### src/rtl/fifo_warb_pkg.sv
// Shared types and helpers for the FIFO write-port arbiter.
// Latency: n/a (declarations only).
// Backpressure: n/a.
package fifo_warb_pkg;

    // Arbiter FSM: IDLE arbitrates freely, BURST keeps the current owner.
    typedef enum logic {
        ST_IDLE  = 1'b0,
        ST_BURST = 1'b1
    } state_t;

    // Width of each per-requester stall counter (saturating).
    localparam int STALL_W = 16;

    // Ceiling log2, never less than 1 so single-bit fields stay legal.
    function automatic int clog2(input int n);
        int r;
        r = 0;
        for (int i = 0; i < 31; i++) begin
            if ((1 << i) < n) begin
                r = i + 1;
            end
        end
        return (r < 1) ? 1 : r;
    endfunction

endpackage

### src/rtl/fifo_write_arbiter_rr_pick.sv
// Round-robin priority picker: first masked request strictly after 'last', wrapping.
// Latency: purely combinational.
// Backpressure: none; caller decides whether the pick is used.
module rr_pick #(
    parameter int N    = 2,
    parameter int ID_W = 1
) (
    input  logic [N-1:0]    req,
    input  logic [ID_W-1:0] last,
    input  logic [N-1:0]    mask,
    output logic            vld,
    output logic [ID_W-1:0] idx
);

    logic [N-1:0] rm;
    logic [N-1:0] rot;
    int           sum;

    // Rotate so that bit 0 is the requester right after 'last'.
    assign rm  = req & mask;
    assign rot = N'({rm, rm} >> (int'(last) + 1));

    // Lowest set bit of the rotated vector wins; map it back to a real index.
    always_comb begin
        vld = 1'b0;
        idx = '0;
        sum = 0;
        for (int i = N - 1; i >= 0; i--) begin
            if (rot[i]) begin
                vld = 1'b1;
                sum = int'(last) + 1 + i;
                if (sum >= N) begin
                    sum = sum - N;
                end
                idx = ID_W'(sum);
            end
        end
    end

endmodule

### src/rtl/fifo_write_arbiter.sv
// Round-robin, burst-bounded sharing of one FIFO write port; optional stall counters via FIFO_WARB_STALL_CNT_EN.
// Latency: 1 cycle from combinational o_ack to registered o_wen_ctrl/o_wdata/o_grant_id.
// Backpressure: no ack while FIFO full, or almost full with a write already in flight; requesters hold until acked.
module fifo_write_arbiter
    import fifo_warb_pkg::*;
#(
    parameter int NUM_REQ   = 2,
    parameter int DATA_W    = 8,
    parameter int MAX_BURST = 4
) (
    input  logic                        i_clk,
    input  logic                        i_rest_n,
    input  logic [NUM_REQ-1:0]          i_req,
    input  logic [NUM_REQ*DATA_W-1:0]   i_wdata,
    output logic [NUM_REQ-1:0]          o_ack,
    input  logic                        i_full,
    input  logic                        i_almost_full,
    output logic                        o_wen_ctrl,
    output logic [DATA_W-1:0]           o_wdata,
    output logic [$clog2(NUM_REQ)-1:0]  o_grant_id
`ifdef FIFO_WARB_STALL_CNT_EN
    ,
    output logic [NUM_REQ*STALL_W-1:0]  o_stall_cnt
`endif
);

    localparam int ID_W  = clog2(NUM_REQ);
    localparam int CNT_W = clog2(MAX_BURST + 1);

    state_t            state_q, state_d;
    logic [ID_W-1:0]   owner_q, owner_d;
    logic [ID_W-1:0]   last_q, last_d;
    logic [CNT_W-1:0]  cnt_q, cnt_d;

    logic              can_write;
    logic              arb;
    logic              accept;
    logic [ID_W-1:0]   acc_id;
    logic [ID_W-1:0]   pick_last;
    logic              pick_vld;
    logic [ID_W-1:0]   pick_idx;
    logic [DATA_W-1:0] wsel;

    // Reset is folded in so o_ack drops the moment reset asserts; the
    // almost-full term accounts for the write already registered.
    assign can_write = i_rest_n && !i_full && !(o_wen_ctrl && i_almost_full);

    // On release the outgoing owner becomes 'last', giving it lowest priority.
    assign pick_last = (state_q == ST_BURST) ? owner_q : last_q;

    rr_pick #(
        .N    (NUM_REQ),
        .ID_W (ID_W)
    ) u_pick (
        .req  (i_req),
        .last (pick_last),
        .mask ({NUM_REQ{1'b1}}),
        .vld  (pick_vld),
        .idx  (pick_idx)
    );

    // Next-state, burst bookkeeping and same-cycle ack generation.
    always_comb begin
        state_d = state_q;
        owner_d = owner_q;
        last_d  = last_q;
        cnt_d   = cnt_q;
        arb     = 1'b0;
        accept  = 1'b0;
        acc_id  = owner_q;
        o_ack   = '0;
        case (state_q)
            ST_IDLE: begin
                arb = 1'b1;
            end
            ST_BURST: begin
                if (i_req[owner_q] && (cnt_q < CNT_W'(MAX_BURST))) begin
                    if (can_write) begin
                        accept = 1'b1;
                        cnt_d  = cnt_q + CNT_W'(1);
                    end
                end else begin
                    // Release and re-arbitrate in the same cycle (no bubble).
                    last_d  = owner_q;
                    state_d = ST_IDLE;
                    arb     = 1'b1;
                end
            end
            default: begin
                state_d = ST_IDLE;
            end
        endcase
        if (arb && can_write && pick_vld) begin
            accept  = 1'b1;
            acc_id  = pick_idx;
            owner_d = pick_idx;
            cnt_d   = CNT_W'(1);
            if (MAX_BURST > 1) begin
                state_d = ST_BURST;
            end else begin
                last_d  = pick_idx;
                state_d = ST_IDLE;
            end
        end
        if (accept) begin
            o_ack[acc_id] = 1'b1;
        end
    end

    // Select the accepted requester's data lane.
    always_comb begin
        wsel = '0;
        for (int k = 0; k < NUM_REQ; k++) begin
            if (ID_W'(k) == acc_id) begin
                wsel = i_wdata[k*DATA_W +: DATA_W];
            end
        end
    end

    // Arbiter state; 'last' starts at the top index so requester 0 goes first.
    always_ff @(posedge i_clk or negedge i_rest_n) begin
        if (!i_rest_n) begin
            state_q <= ST_IDLE;
            owner_q <= '0;
            last_q  <= ID_W'(NUM_REQ - 1);
            cnt_q   <= '0;
        end else begin
            state_q <= state_d;
            owner_q <= owner_d;
            last_q  <= last_d;
            cnt_q   <= cnt_d;
        end
    end

    // Registered FIFO write port; data and id hold when nothing is accepted.
    always_ff @(posedge i_clk or negedge i_rest_n) begin
        if (!i_rest_n) begin
            o_wen_ctrl <= 1'b0;
            o_wdata    <= '0;
            o_grant_id <= '0;
        end else begin
            o_wen_ctrl <= accept;
            if (accept) begin
                o_wdata    <= wsel;
                o_grant_id <= acc_id;
            end
        end
    end

`ifdef FIFO_WARB_STALL_CNT_EN
    logic [NUM_REQ-1:0][STALL_W-1:0] stall_q;

    // Count cycles each requester waits without an ack, saturating.
    always_ff @(posedge i_clk or negedge i_rest_n) begin
        if (!i_rest_n) begin
            stall_q <= '0;
        end else begin
            for (int k = 0; k < NUM_REQ; k++) begin
                if (i_req[k] && !o_ack[k] && (stall_q[k] != '1)) begin
                    stall_q[k] <= stall_q[k] + STALL_W'(1);
                end
            end
        end
    end

    assign o_stall_cnt = stall_q;
`endif

endmodule

### config.mk
export PLATFORM = asap7
export DESIGN_NAME = fifo_write_arbiter
export DESIGN_NICKNAME = d
export VERILOG_FILES = /design/src/rtl/fifo_warb_pkg.sv /design/src/rtl/fifo_write_arbiter_rr_pick.sv /design/src/rtl/fifo_write_arbiter.sv
export SDC_FILE = /design/constraint.sdc
export NUM_CORES = 1
export LEC_CHECK = 0
export ABC_AREA = 1
export CELL_PAD_IN_SITES_DETAIL_PLACEMENT = 0
export CELL_PAD_IN_SITES_GLOBAL_PLACEMENT = 1
export CORE_MARGIN = 2
export CORE_UTILIZATION = 45
export CORNER = BC
export CTS_BUF_LIST = BUFx4_ASAP7_75t_R
export DETAILED_ROUTE_END_ITERATION = 10
export DONT_BUFFER_PORTS = 1
export MAX_ROUTING_LAYER = M5
export PLACE_DENSITY_LB_ADDON = 0.1
export RECOVER_POWER = 100
export SKIP_LAST_GASP = 1
export SLEW_MARGIN = 25
export SYNTH_ARGS = -nofsm -noshare
export SYNTH_HDL_FRONTEND = slang
export SYNTH_SLANG_ARGS = --single-unit
### constraint.sdc
# times in ps, capacitances in fF
create_clock -name i_clk -period 170 [get_ports i_clk]
set_input_delay 34 -clock i_clk [delete_from_list [all_inputs] [get_ports i_clk]]
set_output_delay 34 -clock i_clk [all_outputs]
set_load 1 [all_outputs]
==> metrics.cfg, run 1 <==
[run_status]
status=finished, violations left
violations=negative setup slack

[yosys]
yosys_warnings=1
synth.distinct_cells=25
netlist_area_um2=15.12
syn_avg_cell_area_um2=0.1400
syn_inst=108
synth_seq_cells=16
ys_seq_area_share_pct=40.12

[job]
drv_cap=0

[global_route]
grt_max_degree=17
grt_pass1_vias=1144
grt_first_pass_wirelength_um=536
track_usage_pct=5.796
grt.overflow.total=0

[timing]
rsz0062_at_grt=true
finalWorstSetupSlack_ps=-44.92
finalHoldViolCount=0
max_freq_mhz=4653
drv_slew=0
slew-limit-headroom_pct=82.37
setup_tns_ps=-132.7
tightest_slew_ps=56.43
fin_crit_sh_pct=126.4
skew_ps=1.403
period_minus_slack_ps=214.9
holdWs_ps=5.439
setup_viol=11

[worst_setup_path]
required_ps=136
cp-end-kind=output port
cp-start-kind=register
arrival_ps=181
crit_fanout=5
criticalPathCategory=reg -> out

[floorplan]
placeableCoreArea_um2=30.91
num_rows=20
die_x_um=9.796
die_area_um2=95.96
die_h_um=9.796
start_util_pct=48.91
boundaryPins=34

[power]
clkPwrFrac_pct=14.5
switching_share_pct=39.75
power_uw=641.9
power.density_nw_per_um2=30530
ir_worst_vdd_v=0.01473
internal-power_uw=386.8
p_leak_nw=11.41
seqPwrFrac_pct=34.6
switching_power_uw=255.2
comb_power_share_pct=50.8

[final_layout]
syn_to_final_growth_pct=39.06
fill_cells=169
final_net_count=189
antenna_cells=0
drive_gt1_share_pct=41.57

[route]
drt_first_iter_violations=25
vias=1064
drc=0
drtAntennaViolNets=0
totalWireLength_um=330
wl_per_cell_um=1.602
viasPerCell=5.165
drtPass1Iterations=4

[placed_design]
portBuffers=0
routabilityCongestion=0.5610
pre_cts_slack_ps=-6.154
dp.final_hpwl_um=255.5

[cts]
clkLatencyLatePin_ps=38
cts_sinks=16
htree_levels=1
clockRootBuffer=BUFx4
cts_tree=built
cts_buffer_depth=2
cts_buffers=3
clk_pin_slew_worst_paths_ps=15

[hold_path]
min_path_type=in -> reg

[cells in the mapped netlist, drive strengths merged]
cell | instances | area (um2)
NOR3 | 2 | 0.4520
INV | 23 | 1.123
AO21 | 2 | 0.1895
AND3 | 1 | 0.08748
OAI21 | 7 | 0.8165
NOR2 | 14 | 1.341
BUF | 3 | 0.3645
DFFASRHQN | 16 | 6.065
AND2 | 1 | 0.08748
AOI21 | 13 | 1.516
AOI22 | 1 | 0.1458
NAND3 | 3 | 0.6124
XOR2 | 1 | 0.1604
OA21 | 1 | 0.1021
NAND2 | 19 | 2.012
TIEHI | 1 | 0.04374
[routing by layer]
layer / up-vias / wire length [um] / share of wire (%) / global-route usage, %
M5: 0 / 27 / 8.2 / 2.703
M2: 573 / 114 / 35 / 8.025
M1: 425 / - / - / -
M3: 48 / 156 / 47 / 8.787
M7: - / 0 / 0 / -
M4: 18 / 32 / 9.7 / 2.367
M6: 0 / 0 / 0 / -
[area by class of cell]
cell class,count,area (um2),share of cell area (%)
inverters,23,1.152,5.478
clock inverters,1,0.05832,0.2774
flip-flops and latches,16,6.065,28.85
repair buffers,42,3.762,17.89
clock buffers,3,0.3062,1.456
tie cells,16,0.6998,3.329
well taps,40,1.166,5.548
multi-input cells,65,7.815,37.17
[repair_timing]
action / in CTS / in global routing
hold endpoints to repair: 24 / 1
gates cloned: 1 / 0
pin swaps: 14 / 7
endpoints found under the setup margin: 11 / 13
gates resized for setup: 10 / 0
setup buffers: 7 / 3
hold buffers: 17 / 1
[worst max-delay path: stages (launching register included)]
cell and delay [ps]:
DFFASRHQNx1 43, BUFx6f 17, NOR2x2 10, INVx2 10, NAND3x2 10, NAND3x1 17, AOI21x1 14, BUFx6f 17
[cell families after synthesis]
| family | share of synthesized area (%) |
|---|---|
| AOI/OAI and AO/OA | 18.32 |
| xor gates and xnor gates | 1.061 |
| buffers and inverters | 9.836 |
| DFF | 40.12 |
| other | 0.2893 |
| and+or+nand+nor | 30.38 |
[flip-flops by register name (all words and copies together) (netlist names)]
register	count
owner_q	1
o_grant_id	1
last_q	1
o_wdata	8
o_wen_ctrl	1
state_q	1
cnt_q	3
[cell usage in the layout, fill, tap and decap left out, drive strengths merged, types with 2 or more instances in the layout]
| cell type | n |
|---|---|
| NOR2 | 14 |
| NOR3 | 2 |
| NAND3 | 3 |
| TIEHI | 16 |
| NAND2 | 19 |
| DFFASRHQN | 16 |
| BUF | 45 |
| AO21 | 2 |
| INV | 24 |
| AOI21 | 13 |
| OAI21 | 7 |
[stage by stage]
| stage | cells | instance area [um2] | util (%) |
|---|---|---|---|
| 6_report | 206 | 21.02 | 68.02 |
| 5_1_grt | 206 | 21.02 | 68.02 |
| 4_1_cts | 206 | 21.16 | 68.44 |
| 3_5_place_dp | 178 | 18.46 | 59.72 |
| 3_3_place_gp | 178 | 18.46 | 59.72 |
| 2_1_floorplan | 123 | 15.79 | - |
[power by group through the flow]
stage | logic, mW | clock network, mW | registers (mW)
2_1_floorplan | 0.203 | 0 | 0.234
3_3_place_gp | 0.280 | 0 | 0.226
3_5_place_dp | 0.282 | 0 | 0.227
4_1_cts | 0.333 | 0.0933 | 0.222
5_1_grt | 0.342 | 0.0992 | 0.225
6_report | 0.326 | 0.0934 | 0.222
[path summary, 6_finish.rpt]
kind / from / end / slack [ps] / cells after the start
min in group asynchronous: i_rest_n / state_q / 12 / 2
worst max-delay path: owner_q / o_ack[1] / -45 / 7
max in group asynchronous: i_rest_n / last_q / 131 / 2
worst max register to register: owner_q / o_wdata[4] / -7 / 9
worst min-delay path: i_wdata[3] / o_wdata[3] / 5 / 3
worst min register to register: last_q / last_q / 44 / 1
Note: power is estimated with default switching activity, not from simulation.
==> run 2, diff against run 1 <==
- CORE_UTILIZATION: 45 -> 50
- clock period: 170 -> 240 ps (I/O delays scaled with it)
==> metrics.cfg, run 2 (synthesis gave the netlist of run 1 again) <==
[route]
drtPass1Iterations=2  ; -2
viasPerCell=5.598  ; +8.4%
vias=974  ; -8.5%
drt_first_iter_violations=14  ; -44%
totalWireLength_um=299  ; -9.4%
drtAntennaViolNets=0  ; unchanged
drc=0  ; unchanged
wl_per_cell_um=1.718  ; +7.3%

[power]
power_uw=407.6  ; -37%
ir_worst_vdd_v=0.007935  ; -46%
p_leak_nw=8.553  ; -25%
power.density_nw_per_um2=22470  ; -26%

[final_layout]
mostFrequentLayoutCell=INVx1
layout_common_cells=INVx1, DFFASRHQNx1, TIEHIx1, AOI21x1, NAND2x1
antenna_cells=0  ; unchanged
reg_top3=o_wdata (8), cnt_q (3)
layoutNonFillerInstCount=174  ; -16%
final_net_count=160  ; -15%
regMostFlops=o_wdata
largest_reg_flops=8  ; unchanged
drive_gt1_share_pct=23.53  ; -18 points
fin_area_um2=18.14  ; -14%
syn_to_final_growth_pct=19.96

[timing]
tightest_slew_ps=53.60  ; -2.827 ps
period_minus_slack_ps=234.2
setup_viol=0  ; -11
max_freq_mhz=4270
skew_ps=1.150  ; -0.2532 ps
slew-limit-headroom_pct=83.25  ; +0.88 points
finalWorstSetupSlack_ps=5.835  ; +50.76 ps
finalHoldViolCount=0  ; unchanged
drv_slew=0  ; unchanged
fin_crit_sh_pct=97.57

[floorplan]
num_rows=19  ; -5.0%
die_h_um=9.498  ; -3.0%
boundaryPins=34  ; unchanged
start_util_pct=54.58  ; +5.7 points
placeableCoreArea_um2=27.70  ; -10%
die_x_um=9.498  ; -3.0%
die_area_um2=90.21  ; -6.0%

[placed_design]
pre_cts_slack_ps=25.60  ; +31.75 ps
placed_cells=159  ; -11%
routabilityCongestion=0.5584  ; -0.46%
portBuffers=0  ; unchanged
placed_area_um2=16.61  ; -10%
dp.final_hpwl_um=236.2  ; -7.6%

[cts]
clockRootBuffer=BUFx4
cts_tree=built
cts_sinks=16  ; unchanged
cts_buffer_depth=2  ; unchanged
clk_pin_slew_worst_paths_ps=14  ; about the same
cts_buffers=3  ; unchanged
htree_levels=1  ; unchanged
clkLatencyLatePin_ps=37  ; about the same

[worst_setup_path]
reg2reg_depth=8  ; -1
cp-start-kind=register
cp-end-kind=output port
ff2ff_setup_slack_ps=41  ; +48 ps
r2r-end=o_wdata[6]
r2r_start=o_wen_ctrl
crit_fanout=5  ; unchanged
arrival_ps=186  ; +5 ps
required_ps=192  ; +56 ps
criticalPathCategory=reg -> out

[job]
drv_cap=0  ; unchanged

[global_route]
track_usage_pct=5.302  ; -0.49 points
grt_pass1_vias=960  ; -16%
grt_first_pass_wirelength_um=455  ; -15%
grt.overflow.total=0  ; unchanged
grt_max_degree=17  ; unchanged

[run_status]
status=completed

[hold_path]
whs_path_depth=2  ; -1
min_path_type=in -> reg
worstHoldStart=i_wdata[11]
min_to=o_wdata[3]

==> run 2: final cells by class <==
type / instances / area [um2]
Multi-Input combinational cell: 67 / 7.888
Timing Repair Buffer: 11 / 0.9477
Sequential cell: 16 / 6.065
Tie cell: 16 / 0.6998
Inverter: 23 / 1.123
Fill cell: 149 / 9.564
Tap cell: 38 / 1.108
Clock buffer: 3 / 0.3062
==> run 2: worst max path at each step <==
| stage | start | endpoint | slack [ps] | depth (start not counted) |
|---|---|---|---|---|
| 6_report | owner_q | o_ack[1] | 6 | 7 |
| 5_1_grt | owner_q | o_ack[1] | -0.2 | 7 |
| 2_1_floorplan | owner_q | o_ack[1] | 40 | 6 |
| 3_5_place_dp | owner_q | o_ack[1] | 26 | 5 |
| 3_3_place_gp | owner_q | o_ack[1] | 28 | 5 |
| 4_1_cts | owner_q | o_ack[1] | 3 | 7 |
==> run 2: metrics by stage <==
| step | util [%] | setup TNS, ps | hold WS (ps) |
|---|---|---|---|
| 2_1_floorplan | - | 0 | 22.21 |
| 3_3_place_gp | 59.95 | 0 | 26.69 |
| 3_5_place_dp | 59.95 | 0 | 27.13 |
| 4_1_cts | 63.32 | 0 | 9.523 |
| 5_1_grt | 65.47 | -0.2343 | 9.233 |
| 6_report | 65.47 | 0 | 9.756 |
==> run 2: worst max-delay path: stages (launching register included) <==
cell and delay [ps]:
DFFASRHQNx1 44, BUFx6f 19, INVx4 7, NOR2x1 15, INVx2 9, AOI21x1 13
NAND3x2 18, AOI21x1 22
==> run 2: power breakdown <==
group / internal (mW) / total (mW) / leakage [nW] / switching [mW]
combinational: 0.0753 / 0.189 / 6.50 / 0.113
sequential: 0.134 / 0.160 / 1.82 / 0.0254
clock: 0.0300 / 0.0593 / 0.228 / 0.0292
total: 0.240 / 0.408 / 8.55 / 0.168
==> run 2: timing repair <==
action	in CTS	in global routing
hold endpoints to repair	16	0
setup buffers	3	6
gates resized for setup	0	1
setup endpoints to repair	2	2
gates cloned	2	0
hold buffers	1	0
pin swaps	2	6
==> run 2: layer usage <==
| layer | global-route usage [%] | up-vias | wire length [um] |
|---|---|---|---|
| M1 | - | 369 | - |
| M2 | 7.997 | 509 | 96 |
| M3 | 6.582 | 70 | 122 |
| M4 | 2.536 | 26 | 42 |
| M5 | 3.301 | 0 | 38 |
| M6 | - | 0 | 0 |
| M7 | - | - | 0 |
==> run 3, diff against run 2 <==
--- a/constraint.sdc
+++ b/constraint.sdc
@@ -3,3 +3,3 @@
 set_input_delay 48 -clock i_clk [delete_from_list [all_inputs] [get_ports i_clk]]
 set_output_delay 48 -clock i_clk [all_outputs]
-set_load 1 [all_outputs]
+set_load 2 [all_outputs]
==> metrics.cfg, run 3 (synthesis gave the netlist of run 1 again) <==
[floorplan]
start_util_pct=54.58  ; unchanged
die_h_um=9.498  ; unchanged
placeableCoreArea_um2=27.70  ; unchanged
die_x_um=9.498  ; unchanged
boundaryPins=34  ; unchanged
num_rows=19  ; unchanged
die_area_um2=90.21  ; unchanged

[placed_design]
placed_area_um2=16.69  ; +0.53%
dp.final_hpwl_um=236.5  ; +0.13%
pre_cts_slack_ps=23.44  ; -2.163 ps
placed_cells=160  ; +0.63%
routabilityCongestion=0.5536  ; -0.86%
portBuffers=0  ; unchanged

[route]
viasPerCell=5.391  ; -3.7%
drc=0  ; unchanged
drtPass1Iterations=2  ; unchanged
drtAntennaViolNets=0  ; unchanged
wl_per_cell_um=1.728  ; +0.55%
drt_first_iter_violations=14  ; unchanged
vias=911  ; -6.5%
totalWireLength_um=292  ; -2.3%

[timing]
setup_viol=0  ; unchanged
max_freq_mhz=4308  ; +0.88%
skew_ps=1.307  ; +0.1569 ps
finalWorstSetupSlack_ps=7.871  ; +2.036 ps
fin_crit_sh_pct=96.72  ; -0.85 points
period_minus_slack_ps=232.1  ; -2.036 ps
holdWs_ps=9.895  ; +0.1387 ps
drv_slew=0  ; unchanged
tightest_slew_ps=55.54  ; +1.933 ps
rsz0062_at_grt=true
slew-limit-headroom_pct=82.65  ; -0.60 points
finalHoldViolCount=0  ; unchanged

[final_layout]
final_net_count=155  ; -3.1%
layout_common_cells=INVx1, DFFASRHQNx1, TIEHIx1, AOI21x1, NAND2x1
largest_reg_flops=8  ; unchanged
layoutNonFillerInstCount=169  ; -2.9%
fin_area_um2=17.63  ; -2.8%
mostFrequentLayoutCell=INVx1
fill_cells=172  ; +15%
drive_gt1_share_pct=20.61  ; -2.9 points
syn_to_final_growth_pct=16.59
reg_top3=o_wdata (8), cnt_q (3)
antenna_cells=0  ; unchanged
regMostFlops=o_wdata

[hold_path]
min_to=o_wdata[4]
whs_path_depth=2  ; unchanged
worstHoldStart=i_wdata[12]
min_path_type=in -> reg

[worst_setup_path]
r2r-end=o_wdata[2]
reg2reg_depth=9  ; +1
worst_path_max_delay_cell=DFFASRHQNx1
cp-start-kind=register
cp-end-kind=output port
path_common_cell=OAI21x1
crit_fanout=6  ; +1
required_ps=192  ; about the same
arrival_ps=184  ; -2 ps
crit_chain=BUFx6f, INVx4, OAI21x1, NOR3x2, OAI21x1, AOI21x1
max_stage_delay_ps=43  ; about the same
ff2ff_setup_slack_ps=30  ; -11 ps
r2r_start=owner_q
criticalPathCategory=reg -> out

[cts]
cts_buffer_depth=2  ; unchanged
cts_buffers=3  ; unchanged
cts_sinks=16  ; unchanged
htree_levels=1  ; unchanged
clk_pin_slew_worst_paths_ps=14  ; about the same
cts_tree=built
clockRootBuffer=BUFx4
clkLatencyLatePin_ps=37  ; about the same

[run_status]
status=completed

[global_route]
grt_first_pass_wirelength_um=464  ; +2.0%
m3_usage_pct=7.199  ; +0.62 points
grt_max_degree=17  ; unchanged
grt_pass1_vias=963  ; +0.31%
track_usage_pct=5.315  ; +0.012 points
use_m2_pct=7.529  ; -0.47 points
grtUsagem4_pct=2.672  ; +0.14 points
grt.overflow.total=0  ; unchanged
grt.busiest_layer=M2

[job]
drv_cap=0  ; unchanged

[power]
power.density_nw_per_um2=22890  ; +1.9%
p_leak_nw=8.175  ; -4.4%
ir_worst_vdd_v=0.009934  ; +25%

## run 3: how the worst max path moves through the flow
stage,cells past startpoint,from,endpoint
after detailed placement,8,owner_q,o_wdata[7]
after global placement,8,owner_q,o_wdata[7]
after CTS,6,owner_q,o_ack[0]
after global routing,6,owner_q,o_ack[0]
final,6,owner_q,o_ack[1]
after floorplan,6,owner_q,o_ack[1]
## run 3: power breakdown
part | leakage [nW] | internal [mW] | switching, mW
registers | 1.82 | 0.134 | 0.0239
clock network | 0.228 | 0.0301 | 0.0298
logic | 6.13 | 0.0689 | 0.117
total | 8.17 | 0.233 | 0.170
## run 3: critical path: cells and delay by family, from the launching register on
kind / cells / cell delay, ps
compound gates: 3 / 59
flops: 1 / 43
buf+inv: 2 / 24
simple gates: 1 / 18
## run 3: area by class of cell
class / count / area (um2) / share of cell area, %
Multi-Input combinational cell: 66 / 7.640 / 43.34
Sequential cell: 16 / 6.065 / 34.41
Inverter: 23 / 1.123 / 6.369
Tap cell: 38 / 1.108 / 6.286
Tie cell: 16 / 0.6998 / 3.970
Timing Repair Buffer: 7 / 0.6853 / 3.888
Clock buffer: 3 / 0.3062 / 1.737
## run 3: stage by stage
step / TNS (ps) / utilization, % / total power, mW
2_1_floorplan: 0 / - / 0.3167
3_3_place_gp: 0 / 60.26 / 0.3274
3_5_place_dp: 0 / 60.26 / 0.3290
4_1_cts: 0 / 63.11 / 0.4027
5_1_grt: -0.1668 / 63.63 / 0.4205
6_report: 0 / 63.63 / 0.4035
## run 3: repair_timing
item / CTS / global route
cloned: 1 / 0
hold endpoints to repair: 16 / 0
pin swaps: 1 / 3
setup buffers: 2 / 2
hold buffers: 1 / 0
gates resized for setup: 0 / 0
endpoints found under the setup margin: 2 / 2
## run 3: metal layers
metal | up-vias | part of all wire, % | routed length (um)
M1 | 358 | - | -
M2 | 465 | 33 | 95
M3 | 60 | 41 | 121
M4 | 28 | 13 | 37
M5 | 0 | 13 | 37
M6 | 0 | 0 | 0
M7 | - | 0 | 0
